**src/rtl/johnson_slot_arbiter.sv**
```systemverilog
`default_nettype none
// ============================================================================
// Module  : johnson_slot_arbiter
// Brief   : Time-slot arbiter over 8 requesters; a 4-bit Johnson register
//           selects the current slot, a grant is held up to MAX_HOLD cycles.
// Rev     : 1.0  initial release
// ============================================================================
module johnson_slot_arbiter #(
  parameter int MAX_HOLD = 4
) (
  input  logic       clk,
  input  logic       rst,
  input  logic       en,
  input  logic [7:0] req,
  input  logic       ld,
  input  logic [3:0] ld_val,
  output logic [7:0] gnt,
  output logic [3:0] js,
  output logic [2:0] slot,
  output logic       busy,
  output logic       err
);

  typedef enum logic [1:0] {
    S_IDLE  = 2'd0,
    S_SCAN  = 2'd1,
    S_GRANT = 2'd2
  } state_t;

  localparam logic [3:0] c_max_hold = 4'(MAX_HOLD);

  state_t     r_state, w_state_nxt;
  logic [3:0] r_js, w_js_nxt;
  logic [7:0] r_gnt, w_gnt_nxt;
  logic [3:0] r_hold, w_hold_nxt;
  logic       r_err, w_err_nxt;

  logic [2:0] w_slot;
  logic       w_legal;
  logic [3:0] w_js_adv;

  assign w_js_adv = {~r_js[0], r_js[3:1]};

  always_comb begin
    w_slot  = 3'd0;
    w_legal = 1'b1;
    case (r_js)
      4'b0000: w_slot = 3'd0;
      4'b1000: w_slot = 3'd1;
      4'b1100: w_slot = 3'd2;
      4'b1110: w_slot = 3'd3;
      4'b1111: w_slot = 3'd4;
      4'b0111: w_slot = 3'd5;
      4'b0011: w_slot = 3'd6;
      4'b0001: w_slot = 3'd7;
      default: w_legal = 1'b0;
    endcase
  end

  always_ff @(posedge clk) begin
    if (rst) begin
      r_state <= S_IDLE;
      r_js    <= 4'b0000;
      r_gnt   <= 8'h00;
      r_hold  <= 4'd0;
      r_err   <= 1'b0;
    end else begin
      r_state <= w_state_nxt;
      r_js    <= w_js_nxt;
      r_gnt   <= w_gnt_nxt;
      r_hold  <= w_hold_nxt;
      r_err   <= w_err_nxt;
    end
  end

  always_comb begin
    w_state_nxt = r_state;
    w_js_nxt    = r_js;
    w_gnt_nxt   = r_gnt;
    w_hold_nxt  = r_hold;
    w_err_nxt   = 1'b0;
    case (r_state)
      S_IDLE: begin
        w_gnt_nxt = 8'h00;
        if (ld) w_js_nxt = ld_val;
        if (en) w_state_nxt = S_SCAN;
      end
      S_SCAN: begin
        // A corrupted slot register is repaired before anything else is considered.
        if (!w_legal) begin
          w_err_nxt = 1'b1;
          w_js_nxt  = 4'b0000;
        end else if (!en) begin
          w_state_nxt = S_IDLE;
        end else if (req[w_slot]) begin
          w_state_nxt = S_GRANT;
          w_gnt_nxt   = 8'h01 << w_slot;
          w_hold_nxt  = 4'd1;
        end else begin
          w_js_nxt = w_js_adv;
        end
      end
      S_GRANT: begin
        // The owner is the current slot since js is frozen while granting.
        if (!req[w_slot] || (r_hold == c_max_hold)) begin
          w_gnt_nxt   = 8'h00;
          w_js_nxt    = w_js_adv;
          w_state_nxt = en ? S_SCAN : S_IDLE;
        end else begin
          w_hold_nxt = r_hold + 4'd1;
        end
      end
      default: begin
        w_state_nxt = S_IDLE;
        w_gnt_nxt   = 8'h00;
      end
    endcase
  end

  assign gnt  = r_gnt;
  assign js   = r_js;
  assign slot = w_slot;
  assign busy = (r_state != S_IDLE);
  assign err  = r_err;

endmodule
`default_nettype wire

```
**config.mk**
```make
export PLATFORM = ihp-sg13g2
export DESIGN_NAME = johnson_slot_arbiter
export DESIGN_NICKNAME = d
export VERILOG_FILES = /design/src/rtl/johnson_slot_arbiter.sv
export SDC_FILE = /design/constraint.sdc
export NUM_CORES = 1
export LEC_CHECK = 0
export ABC_AREA = 1
export BUFFER_PORTS_ARGS = -buffer_cell sg13g2_buf_2
export CAP_MARGIN = 15
export CORE_MARGIN = 25
export CORE_UTILIZATION = 49
export DETAILED_ROUTE_END_ITERATION = 8
export MAX_ROUTING_LAYER = Metal4
export PLACE_DENSITY = 0.81
export SLEW_MARGIN = 20
export SYNTH_ARGS = -nofsm -noshare
export SYNTH_HDL_FRONTEND = slang
export SYNTH_SLANG_ARGS = --single-unit
```
**constraint.sdc**
```tcl
create_clock -name clk -period 1.4 [get_ports clk]
set_clock_uncertainty 0.2 [all_clocks]
set_input_delay 0.28 -clock clk [delete_from_list [all_inputs] [get_ports clk]]
set_output_delay 0.28 -clock clk [all_outputs]
set_load 0.02 [all_outputs]
```
**ihp-sg13g2_excerpts/config.mk**
```make
# From ihp-sg13g2/config.mk (excerpt)
# A value set with ?= is a default, which the design's own settings replace.
export DONT_USE_CELLS += \
sg13g2_lgcp_1 \
sg13g2_sighold \
sg13g2_slgcp_1 \
sg13g2_dfrbp_2
export MIN_ROUTING_LAYER    ?= Metal2
export MAX_ROUTING_LAYER    ?= Metal5
```
**ihp-sg13g2_excerpts/tech.lef**
```lef
# From ihp-sg13g2/lef/sg13g2_tech.lef (excerpt)
LAYER Metal1
  TYPE ROUTING ;
  DIRECTION HORIZONTAL ;
  PITCH 0.42 ;
  WIDTH 0.16 ;
END Metal1
LAYER Metal2
  TYPE ROUTING ;
  DIRECTION VERTICAL ;
  PITCH 0.48 ;
  WIDTH 0.20 ;
END Metal2
LAYER Metal3
  TYPE ROUTING ;
  DIRECTION HORIZONTAL ;
  PITCH 0.42 ;
  WIDTH 0.20 ;
END Metal3
LAYER Metal4
  TYPE ROUTING ;
  DIRECTION VERTICAL ;
  PITCH 0.48 ;
  WIDTH 0.20 ;
END Metal4
LAYER Metal5
  TYPE ROUTING ;
  DIRECTION HORIZONTAL ;
  PITCH 0.42 ;
  WIDTH 0.20 ;
END Metal5
# From ihp-sg13g2/lef/sg13g2_stdcell.lef (excerpt)
SITE CoreSite
  CLASS CORE ;
  SIZE 0.48 BY 3.78 ;
END CoreSite
```
**ihp-sg13g2_excerpts/setRC.tcl**
```tcl
# From ihp-sg13g2/setRC.tcl (excerpt)
# kohm/um and pF/um, for estimates until the routed wires are extracted.
set_layer_rc -layer Metal2 -resistance 2.53519E-03 -capacitance 1.69121E-04
set_layer_rc -layer Metal3 -resistance 1.54329E-03 -capacitance 1.82832E-04
set_layer_rc -layer Metal4 -resistance 6.31424E-04 -capacitance 1.66454E-04
set_layer_rc -layer Metal5 -resistance 6.84051E-04 -capacitance 8.57431E-05
set_wire_rc -signal -resistance 2.07259E-03 -capacitance 1.73072E-04
set_wire_rc -clock -resistance 2.48603E-03 -capacitance 1.44812E-04
```
**ihp-sg13g2_excerpts/cells.lib**
```liberty
/* Parts of the Liberty data used for synthesis and timing (excerpt, values as in the source). It
   holds, for a selection of cell families, the type with the most instances after synthesis (run
   1). Some cells of the worst setup path after synthesis (run 1) are included. Some of that path's
   arcs have their delay table, with only the index points near the path's slews and loads.
   Everything else is left out. */
/* ihp-sg13g2/lib/sg13g2_stdcell_typ_1p20V_25C.lib */
library (sg13g2_stdcell_typ_1p20V_25C) {
  delay_model : table_lookup;
  capacitive_load_unit (1,pf);
  leakage_power_unit : "1pW";
  time_unit : "1ns";
  voltage_unit : "1V";
  input_threshold_pct_fall : 50;
  input_threshold_pct_rise : 50;
  nom_temperature : 25;
  nom_voltage : 1.2;
  output_threshold_pct_fall : 50;
  output_threshold_pct_rise : 50;
  slew_lower_threshold_pct_fall : 20;
  slew_lower_threshold_pct_rise : 20;
  slew_upper_threshold_pct_fall : 80;
  slew_upper_threshold_pct_rise : 80;
  operating_conditions (sg13g2_stdcell_typ_1p20V_25C) {
    process : 1;
    temperature : 25;
    voltage : 1.2;
  }
  lu_table_template (TIMING_DELAY_7x7ds1) {
    variable_1 : input_net_transition;
    variable_2 : total_output_net_capacitance;
  }
  cell (sg13g2_a21oi_1) {
    area : 9.072;
    cell_leakage_power : 114.477;
    pin (Y) {
      direction : "output";
      function : "!((A1*A2)+B1)";
    }
    pin (A1) {
      direction : "input";
      capacitance : 0.00301392;
    }
    pin (A2) {
      direction : "input";
      capacitance : 0.00304949;
    }
    pin (B1) {
      direction : "input";
      capacitance : 0.00287829;
    }
  }
  cell (sg13g2_buf_4) {
    area : 14.5152;
    pin (X) {
      direction : "output";
      function : "A";
      timing () {
        related_pin : "A";
        timing_sense : positive_unate;
        timing_type : combinational;
        cell_rise (TIMING_DELAY_7x7ds1) {
          index_1 ("0.0186, 0.0966");
          index_2 ("0.001, 0.0936");
          values ( \
            "0.0708627, 0.146472", \
            "0.112562, 0.189354" \
          );
        }
      }
    }
    pin (A) {
      direction : "input";
      capacitance : 0.00370215;
    }
  }
  cell (sg13g2_dfrbpq_1) {
    area : 48.9888;
    cell_leakage_power : 510.516;
    pin (Q) {
      direction : "output";
      function : "IQ";
      timing () {
        related_pin : "CLK";
        timing_sense : non_unate;
        timing_type : rising_edge;
        cell_rise (TIMING_DELAY_7x7ds1) {
          index_1 ("0.0186, 0.0966");
          index_2 ("0.039, 0.0648");
          values ( \
            "0.264872, 0.336742", \
            "0.303134, 0.374646" \
          );
        }
      }
    }
    pin (CLK) {
      direction : "input";
      capacitance : 0.00276968;
    }
    pin (D) {
      direction : "input";
      capacitance : 0.00141962;
    }
    pin (RESET_B) {
      direction : "input";
      capacitance : 0.00508666;
    }
    ff (IQ,IQN) {
      clear : "RESET_B'";
      clocked_on : "CLK";
      next_state : "D";
    }
  }
  cell (sg13g2_inv_1) {
    area : 5.4432;
    cell_leakage_power : 63.0032;
    pin (Y) {
      direction : "output";
      function : "!(A)";
    }
    pin (A) {
      direction : "input";
      capacitance : 0.00286745;
    }
  }
  cell (sg13g2_inv_4) {
    area : 10.8864;
    pin (Y) {
      direction : "output";
      function : "!(A)";
      timing () {
        related_pin : "A";
        timing_sense : negative_unate;
        timing_type : combinational;
        cell_fall (TIMING_DELAY_7x7ds1) {
          index_1 ("0.174, 0.3294, 0.6408");
          index_2 ("0.001, 0.0936");
          values ( \
            "0.0399339, 0.151627", \
            "0.0498548, 0.202455", \
            "0.0632911, 0.277363" \
          );
        }
      }
    }
    pin (A) {
      direction : "input";
      capacitance : 0.0112211;
    }
  }
  cell (sg13g2_nand2_1) {
    area : 7.2576;
    cell_leakage_power : 81.2456;
    pin (Y) {
      direction : "output";
      function : "!(A*B)";
    }
    pin (A) {
      direction : "input";
      capacitance : 0.00288593;
    }
    pin (B) {
      direction : "input";
      capacitance : 0.00297812;
    }
  }
  cell (sg13g2_nand2_2) {
    area : 10.8864;
    pin (Y) {
      direction : "output";
      function : "!(A*B)";
      timing () {
        related_pin : "A";
        timing_sense : negative_unate;
        timing_type : combinational;
        cell_fall (TIMING_DELAY_7x7ds1) {
          index_1 ("0.0186, 0.0966, 0.174");
          index_2 ("0.001, 0.0468");
          values ( \
            "0.027759, 0.128487", \
            "0.0486642, 0.169885", \
            "0.0604594, 0.205843" \
          );
        }
      }
    }
    pin (A) {
      direction : "input";
      capacitance : 0.00559162;
    }
    pin (B) {
      direction : "input";
      capacitance : 0.00571313;
    }
  }
  cell (sg13g2_nand3_1) {
    area : 9.072;
    pin (Y) {
      direction : "output";
      function : "!(A*B*C)";
      timing () {
        related_pin : "A";
        timing_sense : negative_unate;
        timing_type : combinational;
        cell_rise (TIMING_DELAY_7x7ds1) {
          index_1 ("0.0186, 0.0966, 0.174");
          index_2 ("0.001, 0.0234");
          values ( \
            "0.0256186, 0.0893872", \
            "0.0492942, 0.132368", \
            "0.0610425, 0.166523" \
          );
        }
      }
    }
    pin (A) {
      direction : "input";
      capacitance : 0.00287977;
    }
    pin (B) {
      direction : "input";
      capacitance : 0.00300949;
    }
    pin (C) {
      direction : "input";
      capacitance : 0.00297917;
    }
  }
  cell (sg13g2_nor2_1) {
    area : 7.2576;
    cell_leakage_power : 82.9235;
    pin (Y) {
      direction : "output";
      function : "!(A+B)";
      timing () {
        related_pin : "B";
        timing_sense : negative_unate;
        timing_type : combinational;
        cell_rise (TIMING_DELAY_7x7ds1) {
          index_1 ("0.0186, 0.0966");
          index_2 ("0.001, 0.0234");
          values ( \
            "0.0354437, 0.167884", \
            "0.0583183, 0.203188" \
          );
        }
      }
    }
    pin (A) {
      direction : "input";
      capacitance : 0.00304068;
    }
    pin (B) {
      direction : "input";
      capacitance : 0.00291906;
    }
  }
}
```
== After elaboration in Yosys (flattened, before gate mapping) ==
Index checks and enable logic that the tools add are counted.
Storage, ports and cells
  output and inout port bits: 17
  bits in registers: 19
  input port bits: 16
  word-level logic and storage cells: 71
Cells by class
  shift operators: 1
  add/subtract/negate cells: 1
  equality and inequality tests: 20
  $lt $le $gt $ge: 1
  mux-type cells: 28
  reduce and logical (&&, ||, !) cells: 13
  bitwise gates (word level): 2
Operators by type and width (number)
  $mux W4: 9
  $mux W8: 4
  $pmux W3 S7: 1
  $eq A4 B4 Y1 const B: 4
  $pmux W8 S2: 1
  $ne A2 B2 Y1 const B: 7
  $pmux W4 S3: 1
  $mux W2: 5
  $reduce_and A5 Y1: 2
  $ne A3 B3 Y1 const B: 3
  $eq A4 B3 Y1 const B: 2
  $pmux W4 S2: 1
  $reduce_and A4 Y1: 2
  $reduce_or A8 Y1: 1
  $shl A1 B3 Y8 const A: 1
  $pmux W2 S3: 1
  $add A4 B1 Y4 const B: 1
  $eq A4 B1 Y1 const B: 1
  $eq A4 B2 Y1 const B: 1
  $logic_not A4 Y1: 1
  $lt A3 B4 Y1 const B: 1
  $mux W1: 4
  $reduce_bool A2 Y1: 2
  $bmux W1 S3: 1
  8 further kinds: 9

== Longest topological paths before layout ==
Gate-level depths: netlist (run 1).
  depth after elaboration: 8
  depth in mapped cells: 13
  gate-level depth less buffers: 12

== Worst setup path after synthesis (run 1) ==
No wires, ideal clock.
  path kind: reg2reg
  start: register r_js[2] (netlist: js[2])
  end: register r_hold[1]
  setup slack: -0.153 ns
  cell stages (with the launch flop): 14
  path buffers: 1
  required time: 1.078 ns
  setup time: 0.122 ns
  arrival: 1.231 ns
  clock period less this slack: 1.553 ns
  path through: dfrbpq_1 -> inv_4 -> nand3_1 -> buf_4 -> nand2_2 -> nand2b_1 -> nand3_1 -> nand3_1 -> nand3_1 -> nand2_2 -> nand2_2 -> nand2b_2 -> nand2_1 -> nor2_1
On the way
  cells in the longest elaborated chain, start to end: 8
  elaborated cells between the ends (all ways): 19
  those cells by class: eq/ne: 10; mux: 4; reduce/logical: 5
RTL lines
  start, declared: RTL line 33  | logic [3:0] r_js, w_js_nxt;
  start signal, assigned: RTL line 69  | r_js <= w_js_nxt;
  $eq A4 B1 Y1, or another cell as far along: RTL line 47  | case (r_js)
  $pmux W3 S7 *: RTL line 47
  net slot[2]: RTL line 19  | output logic [2:0] slot,
  $bmux W1 S3 *: RTL line 95, 105
  $mux W1 (not written as such) *: RTL line 95, 105
  $logic_not A1 Y1: RTL line 105  | if (!req[w_slot] || (r_hold == c_max_hold)) begin
  $logic_or A1 B1 Y1: RTL line 105
  $ne A2 B2 Y1 (no line)
  $reduce_and A5 Y1 (no line) *
  end signal, assigned: RTL line 71  | r_hold <= w_hold_nxt;
  end, declared: RTL line 35  | logic [3:0] r_hold, w_hold_nxt;
Mark *: on every way through the listed nets, which the timed path passes. The rest lies on a longest branch. The select of a mux whose other input is x is not followed.
A chain may end at the register's enable or synchronous reset.

== Worst setup path after layout (run 1) ==
  start: register r_js[3] (netlist: js[3])
  end: register r_gnt[2] (netlist: gnt[2])
On the way
  cells in the longest elaborated chain, start to end: 8
  elaborated cells between the ends (all ways): 24
  those cells by class: eq/ne: 10; shift: 1; mux: 8; reduce/logical: 5
RTL lines
  $eq A4 B1 Y1, or another cell as far along: RTL line 47
  $pmux W3 S7: RTL line 47
  $bmux W1 S3: RTL line 95, 105
  $mux W1 (not written as such): RTL line 95, 105
  $logic_not A1 Y1: RTL line 105
  $logic_or A1 B1 Y1: RTL line 105
  $ne A2 B2 Y1 (no line)
  $reduce_and A4 Y1 (no line)
  end signal, assigned: RTL line 70  | r_gnt <= w_gnt_nxt;
  end, declared: RTL line 34  | logic [7:0] r_gnt, w_gnt_nxt;
Several ways; a longest one is shown, not always the timed one. The select of a mux whose other input is x is not followed.

== Cells and area after synthesis (run 1), for the excerpt's cell types ==
Cells by type
  nand2_1: number 34, total area 246.8 um^2
  nand3_1: number 22, total area 199.6 um^2
  nor2_1: number 22, total area 159.7 um^2
  dfrbpq_1: number 19, total area 930.8 um^2
  inv_1: number 17, total area 92.5 um^2
  a21oi_1: number 16, total area 145.2 um^2
  nand2_2: number 6, total area 65.3 um^2
  buf_4: number 2, total area 29.0 um^2
  inv_4: number 1, total area 10.9 um^2
  types not in the excerpt (15): number 41, total area 431.7 um^2
  total: number 180, total area 2311.4 um^2

== Worst setup path after synthesis (run 1), arc by arc ==
No wires, ideal clock.
Start of the path
  path kind: reg2reg
  clock arrival at the launching flip-flop: 0.0000 ns
Arc by arc
  dfrbpq_1: timing arc CLK->Q, edge in and out rise->rise, input slew 0.0000 ns, load capacitance 0.0492 pF, cell delay 0.2842 ns, output arrival 0.2842 ns
  inv_4: timing arc A->Y, edge in and out rise->fall, input slew 0.2065 ns, load capacitance 0.0088 pF, cell delay 0.0521 ns, output arrival 0.3363 ns
  nand3_1: timing arc B->Y, edge in and out fall->rise, input slew 0.0395 ns, load capacitance 0.0039 pF, cell delay 0.0456 ns, output arrival 0.3819 ns
  buf_4: timing arc A->X, edge in and out rise->rise, input slew 0.0562 ns, load capacitance 0.0264 pF, cell delay 0.1118 ns, output arrival 0.4937 ns
  nand2_2: timing arc A->Y, edge in and out rise->fall, input slew 0.0445 ns, load capacitance 0.0344 pF, cell delay 0.1131 ns, output arrival 0.6068 ns
  nand2b_1: timing arc B->Y, edge in and out fall->rise, input slew 0.1134 ns, load capacitance 0.0029 pF, cell delay 0.0627 ns, output arrival 0.6695 ns
  nand3_1: timing arc A->Y, edge in and out rise->fall, input slew 0.0454 ns, load capacitance 0.0028 pF, cell delay 0.0642 ns, output arrival 0.7337 ns
  nand3_1: timing arc A->Y, edge in and out fall->rise, input slew 0.0531 ns, load capacitance 0.0093 pF, cell delay 0.0630 ns, output arrival 0.7967 ns
  nand3_1: timing arc B->Y, edge in and out rise->fall, input slew 0.0693 ns, load capacitance 0.0114 pF, cell delay 0.1354 ns, output arrival 0.9321 ns
  nand2_2: timing arc A->Y, edge in and out fall->rise, input slew 0.1205 ns, load capacitance 0.0201 pF, cell delay 0.0826 ns, output arrival 1.0147 ns
  nand2_2: timing arc A->Y, edge in and out rise->fall, input slew 0.0678 ns, load capacitance 0.0224 pF, cell delay 0.0941 ns, output arrival 1.1088 ns
  nand2b_2: timing arc B->Y, edge in and out fall->rise, input slew 0.0837 ns, load capacitance 0.0029 pF, cell delay 0.0392 ns, output arrival 1.1481 ns
  nand2_1: timing arc A->Y, edge in and out rise->fall, input slew 0.0295 ns, load capacitance 0.0028 pF, cell delay 0.0413 ns, output arrival 1.1893 ns
  nor2_1: timing arc B->Y, edge in and out fall->rise, input slew 0.0311 ns, load capacitance 0.0014 pF, cell delay 0.0416 ns, output arrival 1.2309 ns
At the end point
  arrival: 1.2309 ns
  required time: 1.0780 ns
  setup slack: -0.1529 ns

==> results of run 1 <==
-- power by group --
part / internal (mW) / switching [mW]
logic: 0.651 / 0.798
registers: 0.889 / 0.0647
clock network: 0.0892 / 0.128
total: 1.63 / 0.990
-- cells in the mapped netlist, drive strengths merged --
library cell / instances / share of area [%]
o21ai: 3 / 1.2
dfrbpq: 19 / 40
nand2: 40 / 14
tiehi: 1 / 0.31
nor3: 8 / 3.1
nand3: 22 / 8.6
nor2: 25 / 8.3
and2: 1 / 0.47
inv: 20 / 5.1
a221oi: 1 / 0.63
buf: 3 / 1.6
nand2b: 10 / 4.6
a21oi: 18 / 7.5
nor2b: 2 / 1.1
a22oi: 4 / 1.9
xnor2: 1 / 0.63
nand3b: 2 / 1.1
-- metrics by stage --
step	area, um2	utilization, %	instances	setup WS [ns]
2_1_floorplan	2450	-	198	-0.0786
3_3_place_gp	3040	69.4	269	-0.135
3_5_place_dp	3040	69.4	269	-0.135
4_1_cts	3170	72.5	278	-0.140
5_1_grt	3240	73.9	280	-0.308
6_report	3240	73.9	280	-0.166
-- flip-flops by register name, summed over array words and instances (netlist names) --
| register | cells |
|---|---|
| gnt | 8 |
| r_hold | 4 |
| js | 4 |
| err | 1 |
| r_state | 2 |
-- kinds of logic after synthesis --
family                 synth area share [%]
XOR/XNOR                              0.628
AO/OA/AOI/OAI                          11.2
other                                 0.314
buffers and inverters                  6.67
flip-flops                             40.3
AND/OR/NAND/NOR                        40.9
-- final timing paths --
kind | from | endpoint | slack, ns | cells past startpoint
setup / recovery | js[3] | gnt[2] | -0.17 | 10
hold / removal | rst | r_hold[3] | 0.05 | 2
setup reg to reg | js[3] | gnt[2] | -0.17 | 10
hold reg to reg | gnt[4] | gnt[4] | 0.11 | 2
-- final cells by class --
type,instances,area (um2)
clock buffers,7,59.9
inverters,20,127
clock inverters,1,5.44
flip-flops and latches,19,938
repair buffers,77,720
tie cells,19,138
multi-input cells,137,1250
fillers,223,1140
-- timing repair --
item | in CTS | in global routing
setup endpoints to repair | 20 | 20
gates resized for setup | 13 | 10
pin swaps | 11 | 12
setup buffers | 1 | 3
-- metal layers --
metal | global-route usage (%) | wire length, um | up-vias
Metal5 | - | 0 | -
Metal3 | 7.17 | 1950 | 32
Metal1 | - | - | 783
Metal2 | 14.3 | 2970 | 610
Metal4 | 0.665 | 254 | 0
==> summary.txt, run 1 <==
Power
  • Worst VDD drop: roughly 12 mV
  • Leakage: 89.5 nW
  • Power Dens Cells: 809 nW/um2
  • Pwr Total: 2.62 mW

Placed design
  • I/O Buffers: 32
  • Routability cong.: 0.607
  • DP HPWL: between 4000 and 5000 um

Cells and area
  • Most common cell after layout, fill and taps aside: buf_2
  • Area Overhead vs Synth: 40.1%
  • Most frequent cells in the layout: buf_2, buf_1, nand2_1
  • Share of layout cells above drive strength 1: between 20% and 30%
  • Nets: between 200 and 300
  • # diodes: 0

GRT
  • First-pass GRT wire length: ~8300 um
  • Initial antenna violation count: 0
  • Grt ovf: 0
  • Tot GR Track Use: around 7.3%
  • Vias in the first global route: about 1400
  • Largest net degree at the start of global routing: 9

STA
  • Max Slew Vio Count: 0
  • Final worst slack: -0.166 ns
  • Fmax: approximately 0.64 GHz
  • Tmin final: 1.57 ns
  • Setup TNS: -2.25 ns
  • Worst-Margin Slew: between 0.2 and 0.25 ns
  • Count of final setup violators: 19
  • Fin crit share: 112%
  • RSZ-0062 raised after global routing: true
  • Max-fanout violation count: 0
  • Endpoints failing hold: 0
  • Slew Limit Headroom: 91.7%
  • Final hold slack: 0.0540 ns

Floorplan
  • I/O Pins: 33
  • Core footprint: ~4400 um2
  • DIE WIDTH: between 100 and 150 um
  • Die height: roughly 120 um
  • FP Rows: 17
  • Well Taps: 0
  • Initial Util: between 50% and 60%
  • Die area: about 14000 um2

Min path
  • Hold Crit Class: input pin to register

Worst setup path
  • Cells along the critical path: inv_2, nand3_1, buf_4, nand3b_1, nand3_1, nand3_1, nand3_1, a21oi_2, nand2b_1, a21oi_2
  • Critical Path AT: between 1 and 1.5 ns
  • Worst setup SP type: register
  • Cell mode on critical path: nand3_1
  • Setup Crit Path Kind: register to register
  • Crit path buf inv count: 2
  • CP endpoint kind: register
  • Critical Path Fanout Max: 8
  • Slowest cell on crit path: dfrbpq_2
  • Crit-path max cell delay: ~0.21 ns
  • Top delay family on crit path: simple AND/OR/NAND/NOR gates
  • Worst EP required: approximately 1.3 ns

Clock network
  • CTS Sinks: 19
  • Worst skew pair latency: 0.20 ns
  • CTS tree: built
  • Max Root-Sink Buffers: 2
  • Root buffer cell: buf_2
  • Clk slew on worst S/H paths: around 0.070 ns
  • H-tree Lvls: 2
  • CTS Buf Count: 5
  • Hold Buf Count CTS: 0

Outcome
  • Outcome: complete, but fails checks
  • Failing checks: negative setup slack

Synthesis
  • Syn avg cell area: between 10 and 15 um2
  • Post-synthesis sequential area ratio: between 40% and 50%
  • Unique cell type count in the Yosys netlist: 24
  • Yosys warns: 1
  • Synthesized netlist cell count: 180
  • Post-synthesis cell area: approximately 2300 um2
  • #FFs+latches synth: 19

Detailed routing
  • Vias/cell: 5.09
  • Vias post-DR: approximately 1400
  • Per-cell routed wire length: about 18 um
  • Post-Route WL: ~5200 um
  • Antenna Nets Post-Route: 0
  • DR iter-0 viols: about 140
  • DRC viols: 0
  • Drt pass-1 iters: 4

Flow run
  • Max cap viols: 0
(Power assumes the default switching activity.)
==> inputs of run 2 (changes only) <==
--- a/config.mk
+++ b/config.mk
@@ -8,8 +8,10 @@
 export ABC_AREA = 1
 export BUFFER_PORTS_ARGS = -buffer_cell sg13g2_buf_2
 export CAP_MARGIN = 15
+export CELL_PAD_IN_SITES_DETAIL_PLACEMENT = 1
+export CELL_PAD_IN_SITES_GLOBAL_PLACEMENT = 1
 export CORE_MARGIN = 25
-export CORE_UTILIZATION = 49
+export CORE_UTILIZATION = 37
 export DETAILED_ROUTE_END_ITERATION = 8
 export MAX_ROUTING_LAYER = Metal4
 export PLACE_DENSITY = 0.81
==> run 2 against run 1 <==
The run still ends with negative setup slack unresolved. First-iteration DRC count up 2.8%. Sequential share of layout area is 3.0 points lower. Flip-flop and latch count is the same. Largest power group unchanged.
==> summary.txt, run 2 (synthesized netlist as in run 1, its figures left out) <==
GRT
  • Tot GR Track Use: 7.53% (was 7.34%)
  • Vias in the first global route: 1616 (was 1441)
  • Largest net degree at the start of global routing: 9 (unchanged)
  • First-pass GRT wire length: 9990 um (was 8270 um)
  • Grt ovf: 0 (unchanged)
  • Initial antenna violation count: 0 (unchanged)

Cells and area
  • Non-filler instance count after layout: 298 (was 280)
  • Nets: 313 (was 295)
  • Most frequent cells in the layout: buf_1, buf_2, nand3_1, nand2_2, tiehi (was buf_2, buf_1, nand2_1)
  • Most common cell after layout, fill and taps aside: buf_1 (was buf_2)
  • Area Overhead vs Synth: 56.6% (was 40.1%)
  • Share of layout cells above drive strength 1: 37.6% (was 29.3%)
  • Final core utilization: 61.2% (was 73.9%)
  • Max reg flops: 8 (unchanged)
  • # diodes: 0 (unchanged)

Worst setup path
  • Crit-path max cell delay: 0.21 ns (about the same)
  • Worst EP required: 1.25 ns (was 1.27 ns)
  • Critical Path Fanout Max: 7 (was 8)
  • Setup Crit Path Kind: register to register (unchanged)
  • Cells along the critical path: inv_2, nand3_1, buf_8, nand2_2, buf_1, buf_2, inv_1, a21oi_2, nand3_1, a21oi_2, buf_8, nand2b_1, a21oi_1 (was inv_2, nand3_1, buf_4, nand3b_1, nand3_1, nand3_1, nand3_1, a21oi_2, nand2b_1, a21oi_2)
  • Slowest cell on crit path: dfrbpq_2 (unchanged)
  • Top delay family on crit path: buffers and inverters (was simple AND/OR/NAND/NOR gates)
  • Critical Path AT: 1.64 ns (was 1.44 ns)
  • Crit path buf inv count: 6 (was 2)
  • CP endpoint kind: register (unchanged)
  • Worst setup SP type: register (unchanged)

Clock network
  • Max Root-Sink Buffers: 2 (unchanged)
  • Clk slew on worst S/H paths: 0.05 ns (was 0.07 ns)
  • Worst skew pair latency: 0.20 ns (about the same)
  • H-tree Lvls: 2 (unchanged)
  • CTS tree: built (unchanged)
  • CTS Sinks: 19 (unchanged)
  • Hold Buf Count CTS: 0 (unchanged)
  • CTS Buf Count: 5 (unchanged)
  • Root buffer cell: buf_4 (was buf_2)

STA
  • Slew Limit Headroom: 91.6% (was 91.7%)
  • Endpoints failing hold: 0 (unchanged)
  • Worst-Margin Slew: 0.211 ns (was 0.209 ns)
  • Count of final setup violators: 21 (was 19)
  • Max Slew Vio Count: 0 (unchanged)
  • Fin crit share: 128% (was 112%)
  • Max-fanout violation count: 0 (unchanged)
  • Setup TNS: -5.75 ns (was -2.25 ns)
  • Tmin final: 1.80 ns (was 1.57 ns)
  • RSZ-0062 raised after global routing: true (unchanged)
  • Final worst slack: -0.398 ns (was -0.166 ns)
  • Fmax: 0.556 GHz (was 0.639 GHz)

Detailed routing
  • Routed wl Metal4: 265 um (was 254 um)
  • DRC viols: 0 (unchanged)
  • Vias post-DR: 1644 (was 1425)
  • Max layer used: Metal4 (unchanged)
  • Antenna Nets Post-Route: 0 (unchanged)
  • Metal2 wire length: 4580 um (was 2970 um)
  • Per-cell routed wire length: 26.0 um (was 18.5 um)
  • DR iter-0 viols: 145 (was 141)
  • Vias/cell: 5.52 (was 5.09)
  • Drt pass-1 iters: 4 (unchanged)
  • Detail Route Metal3 WL: 2910 um (was 1950 um)
  • Post-Route WL: 7750 um (was 5180 um)

Floorplan
  • Die height: 129 um (was 119 um)
  • Initial Util: 39.1% (was 52.8%)
  • I/O Pins: 33 (unchanged)
  • FP Rows: 20 (was 17)
  • DIE WIDTH: 129 um (was 119 um)
  • Core footprint: 5910 um2 (was 4380 um2)
  • Die area: 16700 um2 (was 14100 um2)
  • Well Taps: 0 (unchanged)

Placed design
  • Pre-CTS setup slack: -0.167 ns (was -0.135 ns)
  • I/O Buffers: 32 (unchanged)
  • Routability cong.: 0.580 (was 0.607)
  • Placed cell count: 267 (was 269)
  • DP HPWL: 4720 um (was 4310 um)

Power
  • Leakage: 126 nW (was 89.5 nW)
  • Power Dens Cells: 876 nW/um2 (was 809 nW/um2)
  • Pwr Total: 3.17 mW (was 2.62 mW)
  • Worst VDD drop: 9.56 mV (was 11.6 mV)

Outcome
  • Outcome: complete, but fails checks (unchanged)
  • Failing checks: negative setup slack (unchanged)

Min path
  • Hold Crit Class: input pin to register (unchanged)

Flow run
  • Max cap viols: 0 (unchanged)
run 2: what timing repair did:
| action | CTS | global route |
|---|---|---|
| gates resized for setup | 16 | 37 |
| pin swaps | 10 | 21 |
| setup buffers | 7 | 20 |
| setup endpoints to repair | 20 | 22 |
run 2: final cells by class:
type                       instances  area, um2
tie                               19        138
clock buffer                       7       87.1
clock inverter                     1       5.44
sequential                        19        938
timing repair buffer              95        987
inverter                          20        122
multi-input combinational        137       1340
fill                             461       2300
run 2: path summary, 6_finish.rpt:
check,start,to,slack [ns],depth (start not counted)
worst max-delay path,js[3],gnt[2],-0.40,13
worst min register to register,gnt[5],gnt[5],0.10,2
worst min-delay path,rst,r_hold[3],0.09,2
worst max register to register,js[3],gnt[2],-0.40,13
run 2: power breakdown:
part / total (mW) / switching (mW) / internal [mW]
sequential: 0.962 / 0.0685 / 0.893
combinational: 1.91 / 1.03 / 0.877
clock: 0.298 / 0.148 / 0.150
run 2: metrics by stage:
stage,hold WS (ns),area (um2)
final,0.0882,3620
after global routing,0.0902,3620
after CTS,0.0638,3260
after detailed placement,0.0974,3030
after global placement,0.0941,3030
after floorplan,0.0822,2450
run 2: routing by layer:
metal   GRT usage, %  vias to the layer above
Metal2          14.7                      789
Metal3          7.46                       38
Metal4         0.456                        0
Metal5             -                        -
Metal1             -                      817
==> inputs of run 3 (changes only) <==
--- a/config.mk
+++ b/config.mk
@@ -6,15 +6,15 @@
 export NUM_CORES = 1
 export LEC_CHECK = 0
 export ABC_AREA = 1
-export BUFFER_PORTS_ARGS = -buffer_cell sg13g2_buf_2
 export CAP_MARGIN = 15
 export CELL_PAD_IN_SITES_DETAIL_PLACEMENT = 1
 export CELL_PAD_IN_SITES_GLOBAL_PLACEMENT = 1
 export CORE_MARGIN = 25
-export CORE_UTILIZATION = 37
+export CORE_UTILIZATION = 42
 export DETAILED_ROUTE_END_ITERATION = 8
+export DONT_BUFFER_PORTS = 1
 export MAX_ROUTING_LAYER = Metal4
-export PLACE_DENSITY = 0.81
+export PLACE_DENSITY = 0.8
 export SLEW_MARGIN = 20
 export SYNTH_ARGS = -nofsm -noshare
 export SYNTH_HDL_FRONTEND = slang
==> run 3 against run 2 <==
Maximum frequency grew 6.1%. Critical path depth grew 1. Largest cell class unchanged. Highest routed layer unchanged. Utilization shrank 2.0 points. Cell count shrank 12%. The run ends with negative hold slack, negative setup slack unresolved. Sequential power grew 1%.
==> summary.txt, run 3 (synthesized netlist as in run 1, its figures left out) <==
Power
  • Combinational share of power: 55.3% (was 60.2%)
  • Sw frac: 40.7% (was 39.4%)
  • Clock power share: 10.0% (was 9.4%)
  • Int Power: 1.66 mW (was 1.92 mW)
  • Net load switching power: 1.14 mW (was 1.25 mW)
  • Sequential share of power: 34.7% (was 30.3%)
  • Power Dens Cells: 898 nW/um2 (was 876 nW/um2)
  • Pwr Total: 2.81 mW (was 3.17 mW)
  • Leakage: 116 nW (was 126 nW)
  • Worst VDD drop: 7.02 mV (was 9.56 mV)

Outcome
  • Failing checks: negative hold slack, negative setup slack (was negative setup slack)
  • Outcome: complete, but fails checks (unchanged)

STA
  • Endpoints failing hold: 14 (was 0)
  • Final hold slack: -0.0642 ns (was 0.0882 ns)
  • Slew Limit Headroom: 91.4% (was 91.6%)
  • Max-fanout violation count: 0 (unchanged)
  • Worst-Margin Slew: 0.216 ns (was 0.211 ns)
  • Tmin final: 1.69 ns (was 1.80 ns)
  • Count of final setup violators: 18 (was 21)
  • Max Slew Vio Count: 0 (unchanged)
  • Fmax: 0.590 GHz (was 0.556 GHz)
  • Final worst slack: -0.294 ns (was -0.398 ns)
  • RSZ-0062 raised after global routing: true (unchanged)
  • Fin crit share: 121% (was 128%)

Worst setup path
  • CP endpoint kind: register (unchanged)
  • FF-to-FF Start: js[2] (was js[3])
  • R2R cell count: 14 (was 13)
  • Critical Path AT: 1.57 ns (was 1.64 ns)
  • R2R Setup Slk: -0.29 ns (was -0.40 ns)
  • Reg2reg end: js[3] (was gnt[2])
  • Worst EP required: 1.28 ns (was 1.25 ns)
  • Worst setup SP type: register (unchanged)
  • Critical Path Fanout Max: 6 (was 7)
  • Setup Crit Path Kind: register to register (unchanged)

Placed design
  • DP HPWL: 4760 um (was 4720 um)
  • Routability cong.: 0.636 (was 0.580)
  • I/O Buffers: 0 (was 32)
  • Area after DPL: 2720 um2 (was 3030 um2)
  • Pre-CTS setup slack: -0.269 ns (was -0.167 ns)

Detailed routing
  • Vias post-DR: 1527 (was 1644)
  • Vias/cell: 5.85 (was 5.52)
  • Antenna Nets Post-Route: 0 (unchanged)
  • DRC viols: 0 (unchanged)
  • Drt pass-1 iters: 4 (unchanged)
  • Per-cell routed wire length: 25.8 um (was 26.0 um)
  • DR iter-0 viols: 101 (was 145)
  • Post-Route WL: 6730 um (was 7750 um)

Min path
  • Hold Crit Depth: 1 (was 2)
  • Hold Crit Class: input pin to register (unchanged)
  • Hold_sp: rst (unchanged)
  • WHS Endpoint: gnt[7] (was r_hold[3])

Cells and area
  • Most frequent cells in the layout: buf_1, nand2_2, nand3_1 (was buf_1, buf_2, nand3_1, nand2_2, tiehi)
  • Area Overhead vs Synth: 35.2% (was 56.6%)
  • Max reg flops: 8 (unchanged)
  • Nets: 276 (was 313)
  • Most common cell after layout, fill and taps aside: buf_1 (unchanged)
  • Reg area: 938 um2 (unchanged)
  • Layout Cell Area excl Fill: 3120 um2 (was 3620 um2)
  • Fill count: 394 (was 461)
  • # diodes: 0 (unchanged)
  • Multi-input logic area: 1350 um2 (was 1340 um2)
  • Share of layout cells above drive strength 1: 30.3% (was 37.6%)

Flow run
  • Max cap viols: 0 (unchanged)

Clock network
  • Max Root-Sink Buffers: 2 (unchanged)
  • Root buffer cell: buf_4 (unchanged)
  • CTS Buf Count: 5 (unchanged)
  • Worst skew pair latency: 0.19 ns (was 0.20 ns)
  • CTS Sinks: 19 (unchanged)
  • H-tree Lvls: 2 (unchanged)
  • CTS tree: built (unchanged)
  • Clk slew on worst S/H paths: 0.04 ns (was 0.05 ns)

Floorplan
  • DIE WIDTH: 124 um (was 129 um)
  • Die area: 15400 um2 (was 16700 um2)
  • Initial Util: 43.8% (was 39.1%)
  • Core footprint: 5270 um2 (was 5910 um2)
  • Well Taps: 0 (unchanged)
  • Die height: 124 um (was 129 um)
  • I/O Pins: 33 (unchanged)
  • FP Rows: 19 (was 20)

GRT
  • Initial antenna violation count: 0 (unchanged)
  • Vias in the first global route: 1479 (was 1616)
  • Largest net degree at the start of global routing: 16 (was 9)
  • First-pass GRT wire length: 9830 um (was 9990 um)
  • Tot GR Track Use: 7.81% (was 7.53%)
  • Grt ovf: 0 (unchanged)
[run 3: cell types whose count changed in the layout (fill, tap and decap cells not counted), sizes merged]
cell,delta
buf,-37
[run 3: what timing repair did]
item                                    4_1_cts  5_1_grt
endpoints found under the hold margin        14       14
setup buffers                                13        8
pin swaps                                    12       19
resized for setup                            11       35
endpoints found under the setup margin       19       21
[run 3: how the worst max path moves through the flow]
| stage | from | to | slack [ns] | depth (start not counted) |
|---|---|---|---|---|
| after floorplan | js[2] | r_hold[1] | -0.08 | 13 |
| after global placement | js[3] | js[1] | -0.16 | 13 |
| after detailed placement | js[2] | r_hold[2] | -0.27 | 12 |
| after CTS | js[2] | gnt[2] | -0.21 | 12 |
| after global routing | js[2] | gnt[0] | -0.44 | 10 |
| final | js[2] | js[3] | -0.29 | 14 |
[run 3: cell type report]
class | instances | area share (%)
Multi-Input combinational cell | 137 | 43.3
Sequential cell | 19 | 30.0
Timing Repair Buffer | 58 | 15.4
Tie cell | 19 | 4.41
Inverter | 20 | 3.95
Clock buffer | 7 | 2.79
Clock inverter | 1 | 0.174
[run 3: power groups by stage]
stage	clock (mW)	sequential (mW)	combinational, mW
after floorplan	0	1.00	0.741
after global placement	0	0.981	1.13
after detailed placement	0	0.990	1.19
after CTS	0.289	0.973	1.29
after global routing	0.311	0.986	1.72
final	0.282	0.975	1.55
[run 3: critical path, stage by stage (launching register included)]
cell      delay, ns
dfrbpq_2       0.22
nand3_1        0.10
buf_2          0.12
nand2_2        0.07
nand2b_1       0.07
nand3_1        0.06
nand3_1        0.17
nand2_2        0.09
buf_2          0.09
nand2_2        0.06
nand2b_2       0.06
buf_1          0.08
nand3_1        0.10
nand2_1        0.06
nor2_1         0.03
[run 3: layer usage]
layer / part of all wire, % / track usage, % / vias to the layer above / wire (um)
Metal1: - / - / 747 / -
Metal3: 36 / 7.27 / 75 / 2400
Metal4: 8.3 / 0.119 / 0 / 559
Metal2: 56 / 16.2 / 705 / 3770
Metal5: 0 / - / - / 0
[run 3: metrics by stage]
step / hold slack (ns) / util (%) / std cells / setup TNS, ns
after floorplan: 0.0822 / - / 198 / -1.05
after global placement: 0.116 / 51.5 / 236 / -2.27
after detailed placement: 0.134 / 51.5 / 236 / -3.75
after CTS: -0.0640 / 55.6 / 255 / -3.39
after global routing: -0.0707 / 59.2 / 261 / -7.33
final: -0.0642 / 59.2 / 261 / -4.67
